File: src/rtl/flaf_pkg.sv
// Shared definitions for the FLAF weight-update datapath: scheduler states,
// default word geometry and the rounding constant used by the MAC slice.
package flaf_pkg;

    typedef enum logic [1:0] {
        ST_IDLE  = 2'd0,
        ST_PRIME = 2'd1,
        ST_RUN   = 2'd2,
        ST_DONE  = 2'd3
    } state_t;

    localparam int DEF_WIDTH = 16;
    localparam int DEF_QP    = 12;
    localparam int DEF_NTAPS = 8;

    // Half an LSB of the QP-bit result: adding it before truncation rounds to nearest.
    function automatic longint unsigned rnd_half(input int qp);
        return longint'(1) << (qp - 1);
    endfunction

endpackage

File: src/rtl/w_mac_slice.sv
// Combinational multiply-round-accumulate: w_o = w_i + rnd(x_i * mu_e_i),
// with the sum wrapping modulo 2^WIDTH.
module w_mac_slice
    import flaf_pkg::*;
#(
    parameter int WIDTH = DEF_WIDTH,
    parameter int QP    = DEF_QP
) (
    input  logic [WIDTH-1:0] x_i,
    input  logic [WIDTH-1:0] mu_e_i,
    input  logic [WIDTH-1:0] w_i,
    output logic [WIDTH-1:0] w_o
);

    localparam logic signed [2*WIDTH-1:0] RND = (2*WIDTH)'(rnd_half(QP));

    logic signed [2*WIDTH-1:0] x_ext;
    logic signed [2*WIDTH-1:0] mu_ext;
    logic signed [2*WIDTH-1:0] prod;

    // Sign-extending both operands keeps the low 2*WIDTH product bits exact.
    assign x_ext  = {{WIDTH{x_i[WIDTH-1]}}, x_i};
    assign mu_ext = {{WIDTH{mu_e_i[WIDTH-1]}}, mu_e_i};
    assign prod   = x_ext * mu_ext;

    assign w_o = w_i + WIDTH'((prod + RND) >>> QP);

endmodule

File: src/rtl/w_update_seq.sv
// Serial weight-update scheduler: on each accepted mu*error sample it sweeps
// all taps through one shared MAC slice, updating the NTAPS-entry weight bank.
module w_update_seq
    import flaf_pkg::*;
#(
    parameter int WIDTH = DEF_WIDTH,
    parameter int QP    = DEF_QP,
    parameter int NTAPS = DEF_NTAPS
) (
    input  logic                     clk,
    input  logic                     reset,
    input  logic                     clear,
    input  logic                     err_valid,
    output logic                     err_ready,
    input  logic [WIDTH-1:0]         mu_error,
    output logic [$clog2(NTAPS)-1:0] x_addr,
    input  logic [WIDTH-1:0]         x_data,
    input  logic [$clog2(NTAPS)-1:0] w_rd_addr,
    output logic [WIDTH-1:0]         w_rd_data,
    output logic                     busy,
    output logic                     done
);

    localparam int AW = $clog2(NTAPS);
    localparam logic [AW-1:0] LAST_IDX = AW'(NTAPS - 1);
    localparam logic [AW-1:0] PREF_LIM = AW'(NTAPS - 2);

    state_t            state_q, state_d;
    logic [AW-1:0]     idx_q, idx_d;
    logic [AW-1:0]     x_addr_q, x_addr_d;
    logic [WIDTH-1:0]  mu_q, mu_d;
    logic [WIDTH-1:0]  w_q [NTAPS];
    logic [WIDTH-1:0]  w_new;
    logic              w_we;
    logic              xfer;

    always_ff @(posedge clk) begin
        if (reset) begin
            state_q  <= ST_IDLE;
            idx_q    <= '0;
            x_addr_q <= '0;
            mu_q     <= '0;
        end else begin
            state_q  <= state_d;
            idx_q    <= idx_d;
            x_addr_q <= x_addr_d;
            mu_q     <= mu_d;
        end
    end

    assign xfer = err_valid && err_ready;

    // x_addr runs one tap ahead of idx so the registered buffer read lines up.
    always_comb begin
        state_d  = state_q;
        idx_d    = idx_q;
        x_addr_d = x_addr_q;
        mu_d     = mu_q;
        case (state_q)
            ST_IDLE: begin
                if (xfer) begin
                    state_d  = ST_PRIME;
                    x_addr_d = '0;
                    mu_d     = mu_error;
                end
            end
            ST_PRIME: begin
                state_d  = ST_RUN;
                idx_d    = '0;
                x_addr_d = AW'(1);
            end
            ST_RUN: begin
                if (idx_q == LAST_IDX) begin
                    state_d = ST_DONE;
                end else begin
                    idx_d = idx_q + AW'(1);
                end
                if (idx_q < PREF_LIM) begin
                    x_addr_d = idx_q + AW'(2);
                end
            end
            ST_DONE: begin
                state_d = ST_IDLE;
            end
            default: begin
                state_d = ST_IDLE;
            end
        endcase
        if (clear) begin
            state_d = ST_IDLE;
        end
    end

    always_comb begin
        err_ready = 1'b0;
        busy      = 1'b0;
        done      = 1'b0;
        w_we      = 1'b0;
        case (state_q)
            ST_IDLE:  err_ready = !clear;
            ST_PRIME: busy = 1'b1;
            ST_RUN: begin
                busy = 1'b1;
                w_we = !clear;
            end
            ST_DONE: begin
                busy = 1'b1;
                done = !clear;
            end
            default: begin
                busy = 1'b0;
            end
        endcase
    end

    w_mac_slice #(
        .WIDTH (WIDTH),
        .QP    (QP)
    ) u_mac (
        .x_i    (x_data),
        .mu_e_i (mu_q),
        .w_i    (w_q[idx_q]),
        .w_o    (w_new)
    );

    generate
        for (genvar gi = 0; gi < NTAPS; gi++) begin : g_wbank
            always_ff @(posedge clk) begin
                if (reset || clear) begin
                    w_q[gi] <= '0;
                end else if (w_we && (idx_q == AW'(gi))) begin
                    w_q[gi] <= w_new;
                end
            end
        end
    endgenerate

    assign w_rd_data = w_q[w_rd_addr];
    assign x_addr    = x_addr_q;

endmodule

File: config.mk
export PLATFORM = ihp-sg13g2
export DESIGN_NAME = w_update_seq
export DESIGN_NICKNAME = d
export VERILOG_FILES = /design/src/rtl/flaf_pkg.sv /design/src/rtl/w_mac_slice.sv /design/src/rtl/w_update_seq.sv
export SDC_FILE = /design/constraint.sdc
export NUM_CORES = 1
export LEC_CHECK = 0
export ABC_AREA = 1
export ABC_CLOCK_PERIOD_IN_PS = 4800
export BUFFER_PORTS_ARGS = -buffer_cell sg13g2_buf_4
export CORE_UTILIZATION = 60
export DETAILED_ROUTE_END_ITERATION = 10
export MAX_ROUTING_LAYER = Metal4
export PLACE_DENSITY = 0.84
export SYNTH_ARGS = -nofsm -noshare
export SYNTH_HDL_FRONTEND = slang
export SYNTH_HIERARCHICAL = 1
export SYNTH_SLANG_ARGS = --single-unit
File: constraint.sdc
create_clock -name clk -period 4.8 [get_ports clk]
set_input_delay 0.24 -clock clk [delete_from_list [all_inputs] [get_ports clk]]
set_output_delay 0.24 -clock clk [all_outputs]
set_load 0.005 [all_outputs]
==> impl_metrics.tcl, run 1 <==
set metrics [dict create \
    cpPeakStageDelay_ns 0.35 \
    antenna_found_initial 0 \
    rows 63 \
    hold_start "reset" \
    grt_pass1_wl_um 111000 \
    antenna_cells 0 \
    r2r-start "mu_q[7]" \
    holdPathStages 2 \
    peakVddDrop_mv 8.30 \
    grt-ovfl-total 0 \
    h-tree-depth 5 \
    netlist_area_mm2 0.0350 \
    synthDistinctLibCells 33 \
    root_buffer "buf_8" \
    hold_buffers 0 \
    period_minus_slack_ns 4.43 \
    cts_tree "done" \
    outcome "finished with violations" \
    leakage_nw 1420 \
    maxSlewViolCount 0 \
    syn_inst 3071 \
    top_usage_layer "Metal2" \
    die_area_mm2 0.0764 \
    dr_wl_metal3_um 27900 \
    cp_common_cell "nand2_2" \
    viasPerCell 5.85 \
    die_y_um 276 \
    cap_violations 0 \
    worst_slew_pin_slew_ns 0.350 \
    min_period_over_period_pct 92.3 \
    power_density_mw_per_mm2 186 \
    drv_fanout 1 \
    final_cell_mix "720 x nand2_1, 310 x o21ai_1, 304 x inv_1" \
    fmax_mhz 226 \
    dpl.hpwl_um 56800 \
    drc 0 \
    start_util_pct 61.0 \
    cp.required_ns 5.04 \
    hold_violations 0 \
    cts.reportedPaths.clkPinSlew_ns 0.03 \
    grt_usage_pct 16.0 \
    wl_metal4_um 4630 \
    die_w_um 276 \
    wirelength_um 68500 \
    grt_pass1_vias 18617 \
    end_kind "flip-flop" \
    skew_ns 0.0212 \
    synth_top_flop_cell "dfrbpq_1" \
    ys_seq_elements 155 \
    drive_above_1_share_pct 8.08 \
    drt_pass1_iterations 5 \
    worstSetupStartpointType "flip-flop" \
    r2r_end "w_q[5][14]" \
    drtAntennaViolNets 0 \
    grt_max_degree 17 \
    clock_sinks 155 \
    clockBufferDepth 3 \
    r2r_slack_ns 0.37 \
    coreArea_mm2 0.0574 \
    clk_latency_ns 0.38 \
    rr_worst_depth 42 \
    slowest_stage "dfrbpq_1" \
    portBuffers 60 \
    metal3_usage_pct 17.1 \
    setup_violations 0 \
    synth-seq-area-share_pct 21.7 \
    tap_cells 0 \
    area_delta_synth_final_pct 8.26 \
    wl_per_cell_um 20.3 \
    final_core_util_pct 66.0 \
    io_pins 61 \
    criticalPathCategory "flip-flop to flip-flop" \
    place_congestion 0.610 \
    nNetsFinal 3403 \
    relSlewSlack_pct 86.0 \
    avgSynthCellArea_um2 11.4 \
    violations "max-fanout violations" \
    metal2Wirelength_um 36000 \
    min_path_type "input port to flip-flop" \
    metal4_usage_pct 0.293 \
    netlist.top_cell.by_area "dfrbpq_1" \
    worstHoldEndpoint "x_addr[2]" \
    mostFrequentLayoutCell "nand2_1" \
    cts_buffers 49 \
    crit_arrival_ns 4.67 \
    worstPathMaxFanout 8 \
    fin_tns_setup_ns 0 \
    yosysTopAreaCellShare_pct 21.7 \
    use_metal2_pct 30.3 \
    yosys-top-cells-area "dfrbpq_1 22%, nand2_1 15%, xnor2_1 11%, xor2_1 8.2%, o21ai_1 8.0%" \
    yosys_warnings 4 \
    dr_total_vias 19712 \
    drtIter0Drc 1220 \
]
-- critical path: cells and delay by family (launching register included) --
family                    cells  cell delay [ns]
and+or+nand+nor              27             2.33
xor gates and xnor gates      5             0.71
buffers and inverters         6             0.50
AOI/OAI and AO/OA             4             0.41
DFF                           1             0.35
-- power by group --
part	switching, mW	internal (mW)
Sequential	0.0179	1.77
Combinational	2.39	1.43
Clock	0.451	0.991
-- per-stage QoR --
stage	worst slack (ns)	instances	instance area [um2]	hold slack [ns]	power [mW]
2_1_floorplan	1.00	3225	36100	0.264	4.85
3_3_place_gp	0.397	3288	36100	0.278	5.36
3_5_place_dp	0.170	3288	36100	0.281	5.49
4_1_cts	0.158	3342	37600	0.00556	6.96
5_1_grt	-0.0409	3367	37900	0.00920	7.55
6_report	0.370	3367	37900	0.0310	7.05
-- cell type report --
class	count	area, um2
Fill cell	3037	19500
Tie cell	155	1120
Timing Repair Buffer	247	2280
Multi-Input combinational cell	2441	23600
Clock buffer	49	1500
Sequential cell	155	7610
Clock inverter	5	27.2
Inverter	315	1760
-- cell usage after synthesis, drive strengths merged, types with 14 or more instances --
library cell  instances
inv                 315
nand2               811
a21o                 45
o21ai               310
buf                 159
nor3                 14
a21oi               287
xnor2               265
nand2b               63
nor2b                57
a22oi                18
dfrbpq              155
xor2                198
nand3               119
nor2                180
and2                 61
-- how the worst max path moves through the flow --
| stage | start | endpoint | slack [ns] | cells after the start |
|---|---|---|---|---|
| after floorplan | x_data[1] | w_q[0][14] | 1.00 | 36 |
| after global placement | mu_q[6] | w_q[5][15] | 0.40 | 39 |
| after detailed placement | mu_q[5] | w_q[5][15] | 0.17 | 39 |
| after CTS | mu_q[5] | w_q[7][15] | 0.16 | 39 |
| after global routing | mu_q[5] | w_q[0][14] | -0.04 | 38 |
| final | mu_q[7] | w_q[5][14] | 0.37 | 42 |
-- cells by family (layout without fill, tap and decap cells) --
family                    after synthesis  count (layout)  synth area share [%]
and+or+nand+nor                      1317            1317                  30.2
AOI/OAI and AO/OA                     661             661                  17.9
buffers and inverters                 474             616                  11.0
xor gates and xnor gates              463             463                  19.2
DFF                                   155             155                  21.7
other                                   1             155                0.0207
-- routing by layer --
metal / part of all wire (%) / up-vias
Metal1: - / 10198
Metal2: 53 / 8629
Metal3: 41 / 885
Metal4: 6.8 / 0
Metal5: 0 / -
-- state kept, by name (all words and copies together), names as in the netlist, named ones only --
signal and count:
w_q 128, mu_q 16, idx_q 3, x_addr 3, state_q 2
-- repair_timing --
action	4_1_cts	5_1_grt
endpoints found under the setup margin	0	40
setup buffers	0	25
gates resized for setup	0	33
Power figures use the tool's default switching activity.
==> run 2: changes to the inputs <==
--- a/config.mk
+++ b/config.mk
@@ -11,7 +11,7 @@
 export CORE_UTILIZATION = 60
 export DETAILED_ROUTE_END_ITERATION = 10
 export MAX_ROUTING_LAYER = Metal4
-export PLACE_DENSITY = 0.84
+export PLACE_DENSITY = 0.78
 export SYNTH_ARGS = -nofsm -noshare
 export SYNTH_HDL_FRONTEND = slang
 export SYNTH_HIERARCHICAL = 1
==> run 2 against run 1 <==
The flow still finishes with violations (max-fanout violations). Maximum frequency rose by 1.1%. Global-route usage shrank 0.23 points. Combinational power is 1% lower. Sequential share of layout area hardly changed. Largest power group unchanged.
==> impl_metrics.tcl, run 2 (synthesized netlist as in run 1, its figures left out) <==
set metrics [dict create \
    outcome "finished with violations" \
    violations "max-fanout violations" \
    switching_share_pct 40.3 \
    internal-power_mw 4.18 \
    worstSetupEndpoint "w_q[7][14]" \
    antenna_cells 0 \
    clk_latency_ns 0.39 \
    io_pins 61 \
    portBuffers 60 \
    period_minus_slack_ns 4.38 \
    rows 63 \
    r2r_slack_ns 0.42 \
    grt_max_degree 17 \
    r2r_end "w_q[7][14]" \
    wirelength_um 66900 \
    die_w_um 276 \
    leakage_nw 1410 \
    die_y_um 276 \
    worstPathMaxFanout 7 \
    worstSetupStartpoint "mu_q[11]" \
    slowest_stage "dfrbpq_2" \
    fin_cells 3364 \
    place_ws_ns 0.220 \
    grt_usage_pct 15.8 \
    die_area_mm2 0.0764 \
    combPwrFrac_pct 54.0 \
    maxSlewViolCount 0 \
    h-tree-depth 5 \
    dpl.cell_count 3292 \
    cts.reportedPaths.clkPinSlew_ns 0.03 \
    cp.required_ns 5.05 \
    grt_pass1_wl_um 109000 \
    peakVddDrop_mv 9.81 \
    drc 0 \
    power.share.sequential_pct 25.5 \
    fmax_mhz 228 \
    nNetsFinal 3400 \
    setup_violations 0 \
    clockBufferDepth 3 \
    clock_sinks 155 \
    cap_violations 0 \
    worst_slew_pin_slew_ns 0.351 \
    drive_above_1_share_pct 8.09 \
    final_cell_mix "722 x nand2_1, 310 x o21ai_1, 304 x inv_1" \
    drtAntennaViolNets 0 \
    place_congestion 0.602 \
    mostFrequentLayoutCell "nand2_1" \
    coreArea_mm2 0.0574 \
    rr_worst_depth 35 \
    skew_ns 0.0283 \
    grt-ovfl-total 0 \
    viasPerCell 5.71 \
    root_buffer "buf_8" \
    cts_buffers 49 \
    area_delta_synth_final_pct 8.23 \
    relSlewSlack_pct 86.0 \
    cp_common_cell "xnor2_1" \
    rsz0062_at_grt "yes" \
    min_path_type "input port to flip-flop" \
    min_period_over_period_pct 91.3 \
    drtIter0Drc 1235 \
    layout_setup_ws_ns 0.419 \
    grt_pass1_vias 18534 \
    hold_violations 0 \
    power_frac_clock_pct 20.5 \
    cts_tree "done" \
    worstSetupStartpointType "flip-flop" \
    drt_pass1_iterations 5 \
    power_density_mw_per_mm2 185 \
    top_register "w_q" \
    start_util_pct 61.0 \
    cpPeakStageDelay_ns 0.25 \
    criticalPathCategory "flip-flop to flip-flop" \
    dr_total_vias 19224 \
    crit_arrival_ns 4.63 \
    r2r-start "mu_q[11]" \
    switchingPower_mw 2.83 \
    drv_fanout 1 \
    holdPathStages 3 \
    end_kind "flip-flop" \
    antenna_found_initial 0 \
    wl_per_cell_um 19.9 \
    top_regs "w_q: 128 flops, mu_q: 16 flops" \
    dpl.hpwl_um 56900 \
    largest_register_ffs 128 \
    tap_cells 0 \
]
[run 2: worst max-delay path, delay by kind of cell, from the launching register on]
kind	cells	cell delay [ns]
and+or+nand+nor	16	1.29
AOI/OAI and AO/OA	3	0.42
DFF	1	0.25
xor gates and xnor gates	13	2.02
buffers and inverters	3	0.32
[run 2: per-layer routing]
layer	routed length [um]	track usage [%]
Metal2	35400	29.0
Metal3	27800	17.4
Metal4	3710	0.446
Metal5	0	-
[run 2: timing repair]
action | 4_1_cts | 5_1_grt
hold buffers | 1 | 0
endpoints found under the setup margin | 0 | 36
setup buffers | 0 | 17
endpoints found under the hold margin | 4 | 0
gates resized for setup | 0 | 34
[run 2: how the worst min path moves through the flow]
stage | slack, ns | startpoint | to
4_1_cts | 0.05 | mu_error[13] | mu_q[13]
2_1_floorplan | 0.26 | mu_q[0] | mu_q[0]
6_report | 0.09 | mu_error[8] | mu_q[8]
5_1_grt | 0.08 | mu_error[8] | mu_q[8]
3_5_place_dp | 0.28 | w_q[6][10] | w_q[6][10]
3_3_place_gp | 0.28 | w_q[6][1] | w_q[6][1]
[run 2: power groups by stage]
| stage | combinational [mW] | clock [mW] | sequential, mW |
|---|---|---|---|
| CTS | 3.70 | 1.45 | 1.79 |
| detailed placement | 3.69 | 0 | 1.80 |
| global route | 4.20 | 1.52 | 1.79 |
| floorplan | 3.06 | 0 | 1.79 |
| finish | 3.78 | 1.44 | 1.79 |
| global placement | 3.57 | 0 | 1.80 |
[run 2: cell type report]
type | instances | area, um2
tie | 155 | 1120
inverter | 315 | 1760
sequential | 155 | 7620
fill | 3064 | 19500
timing repair buffer | 244 | 2270
clock buffer | 49 | 1500
clock inverter | 5 | 27.2
multi-input combinational | 2441 | 23600
[run 2: per-stage QoR]
| step | instance area (um2) | total power [mW] | utilization, % | hold slack, ns | setup TNS, ns |
|---|---|---|---|---|---|
| final | 37900 | 7.01 | 66.0 | 0.0904 | 0 |
| after global routing | 37900 | 7.51 | 66.0 | 0.0809 | -0.0185 |
| after CTS | 37700 | 6.94 | 65.6 | 0.0526 | 0 |
| after detailed placement | 36100 | 5.49 | 62.9 | 0.281 | 0 |
| after global placement | 36100 | 5.37 | 62.9 | 0.277 | 0 |
| after floorplan | 36100 | 4.85 | - | 0.264 | 0 |
==> run 3: changes to the inputs <==
--- a/config.mk
+++ b/config.mk
@@ -6,12 +6,14 @@
 export NUM_CORES = 1
 export LEC_CHECK = 0
 export ABC_AREA = 1
-export ABC_CLOCK_PERIOD_IN_PS = 4800
+export ABC_CLOCK_PERIOD_IN_PS = 4350
 export BUFFER_PORTS_ARGS = -buffer_cell sg13g2_buf_4
+export CORE_ASPECT_RATIO = 1.1
 export CORE_UTILIZATION = 60
 export DETAILED_ROUTE_END_ITERATION = 10
 export MAX_ROUTING_LAYER = Metal4
 export PLACE_DENSITY = 0.78
+export SKIP_LAST_GASP = 1
 export SYNTH_ARGS = -nofsm -noshare
 export SYNTH_HDL_FRONTEND = slang
 export SYNTH_HIERARCHICAL = 1
==> constraint.sdc (replaced) <==
create_clock -name clk -period 4.35 [get_ports clk]
set_input_delay 0.2175 -clock clk [delete_from_list [all_inputs] [get_ports clk]]
set_output_delay 0.2175 -clock clk [all_outputs]
set_load 0.005 [all_outputs]
==> run 3 against run 2 <==
Non-clock buffer count up 74. The flow still finishes with violations (max-fanout violations). Setup slack worse by 0.39 ns. Hold slack worse by 0.032 ns. Critical path type unchanged. Combinational power up 23%. Maximum frequency up 1.4%. Critical path depth up 4. Wire length up 2.8%.
==> impl_metrics.tcl, run 3 (synthesized netlist as in run 1, its figures left out) <==
set metrics [dict create \
    switchingPower_mw 3.34 \
    power_frac_clock_pct 19.5 \
    hold_violations 0 \
    rows 66 \
    worstPathMaxFanout 8 \
    antenna_found_initial 0 \
    period_minus_slack_ns 4.32 \
    cts_tree "done" \
    criticalPathCategory "flip-flop to flip-flop" \
    die_y_um 288 \
    grt_max_degree 17 \
    drt_pass1_iterations 5 \
    cap_violations 0 \
    cp_common_cell "nand2_2" \
    worst_slew_pin_slew_ns 0.366 \
    dpl.hpwl_um 56800 \
    cpPeakStageDelay_ns 0.25 \
    relSlewSlack_pct 85.4 \
    rr_worst_depth 39 \
    clock_sinks 155 \
    start_util_pct 61.0 \
    min_path_type "input port to flip-flop" \
    viasPerCell 5.78 \
    wirelength_um 68800 \
    clockBufferDepth 3 \
    layout_setup_ws_ns 0.0273 \
    drtAntennaViolNets 0 \
    setup_violations 0 \
    fin_tns_setup_ns 0 \
    r2r_slack_ns 0.03 \
    clk_latency_ns 0.38 \
    dr_total_vias 19860 \
    portBuffers 60 \
    root_buffer "buf_8" \
    end_kind "flip-flop" \
    violations "max-fanout violations" \
    skew_ns 0.0108 \
    nNetsFinal 3474 \
    leakage_nw 1370 \
    slowest_stage "dfrbpq_2" \
    switching_share_pct 40.5 \
    dpl.cell_count 3306 \
    grt_usage_pct 15.7 \
    drtIter0Drc 1218 \
    peakVddDrop_mv 7.14 \
    largest_register_ffs 128 \
    antenna_cells 0 \
    tap_cells 0 \
    fin_cells 3438 \
    power.share.sequential_pct 24.0 \
    mostFrequentLayoutCell "nand2_1" \
    place_congestion 0.583 \
    cp.required_ns 4.59 \
    combPwrFrac_pct 56.5 \
    top_regs "w_q: 128 flops, mu_q: 16 flops" \
    rsz0062_at_grt "yes" \
    min_period_over_period_pct 99.4 \
    outcome "finished with violations" \
    drc 0 \
    die_w_um 265 \
    area_delta_synth_final_pct 10.3 \
    grt_pass1_wl_um 110000 \
    place_ws_ns -0.150 \
    cts.reportedPaths.clkPinSlew_ns 0.03 \
    internal-power_mw 4.90 \
    cts_buffers 49 \
    crit_arrival_ns 4.56 \
    grt-ovfl-total 0 \
    coreArea_mm2 0.0574 \
    worstSetupStartpointType "flip-flop" \
    top_register "w_q" \
    fmax_mhz 231 \
    drv_fanout 1 \
    power_density_mw_per_mm2 213 \
    holdPathStages 3 \
    io_pins 61 \
    wl_per_cell_um 20.0 \
    drive_above_1_share_pct 9.08 \
    final_cell_mix "707 x nand2_1, 310 x o21ai_1, 300 x inv_1" \
    grt_pass1_vias 18374 \
    h-tree-depth 5 \
    maxSlewViolCount 0 \
    final_core_util_pct 67.3 \
    die_area_mm2 0.0765 \
]
run 3: stage by stage:
| stage | area, um2 | hold WS, ns | power, mW |
|---|---|---|---|
| after CTS | 37900 | 0.0319 | 7.70 |
| after global placement | 36300 | 0.278 | 5.93 |
| after global routing | 38600 | 0.0254 | 8.81 |
| final | 38600 | 0.0583 | 8.24 |
| after floorplan | 36100 | 0.264 | 5.35 |
| after detailed placement | 36300 | 0.282 | 6.05 |
run 3: critical path: cells and delay by family (launching register included):
| family | cells | cell delay (ns) |
|---|---|---|
| XOR/XNOR | 8 | 1.26 |
| AO/OA/AOI/OAI | 3 | 0.43 |
| buffers and inverters | 3 | 0.26 |
| flip-flops | 1 | 0.25 |
| AND/OR/NAND/NOR | 25 | 2.00 |
run 3: worst paths after layout:
| path | startpoint | to |
|---|---|---|
| setup / recovery | mu_q[5] | w_q[1][14] |
| hold / removal | mu_error[14] | mu_q[14] |
| setup reg to reg | mu_q[5] | w_q[1][14] |
| hold reg to reg | w_q[4][11] | w_q[4][11] |
run 3: area by class of cell:
type                    instances  area (um2)
clock buffers                  49        1500
inverters                     315        1780
tie cells                     155        1120
clock inverters                 5        27.2
fillers                      3057       18800
multi-input cells            2441       23700
repair buffers                318        2880
flip-flops and latches        155        7620
run 3: metal layers:
metal,vias up,share of wire [%],track usage [%],routed length (um)
Metal1,10341,-,-,-
Metal2,8697,53,29.2,36600
Metal3,822,40,17.3,27700
Metal4,0,6.6,0.312,4540
Metal5,-,0,-,0
run 3: what timing repair did:
item	in CTS	in global routing
hold endpoints to repair	4	0
gates resized for setup	10	55
pin swaps	7	97
hold buffers	1	0
setup buffers	5	72
endpoints found under the setup margin	27	65
run 3: power groups by stage:
| stage | combinational, mW | clock, mW | sequential, mW |
|---|---|---|---|
| detailed placement | 4.06 | 0 | 1.99 |
| global route | 5.15 | 1.69 | 1.97 |
| finish | 4.66 | 1.61 | 1.97 |
| floorplan | 3.38 | 0 | 1.97 |
| global placement | 3.94 | 0 | 1.99 |
| CTS | 4.11 | 1.62 | 1.97 |
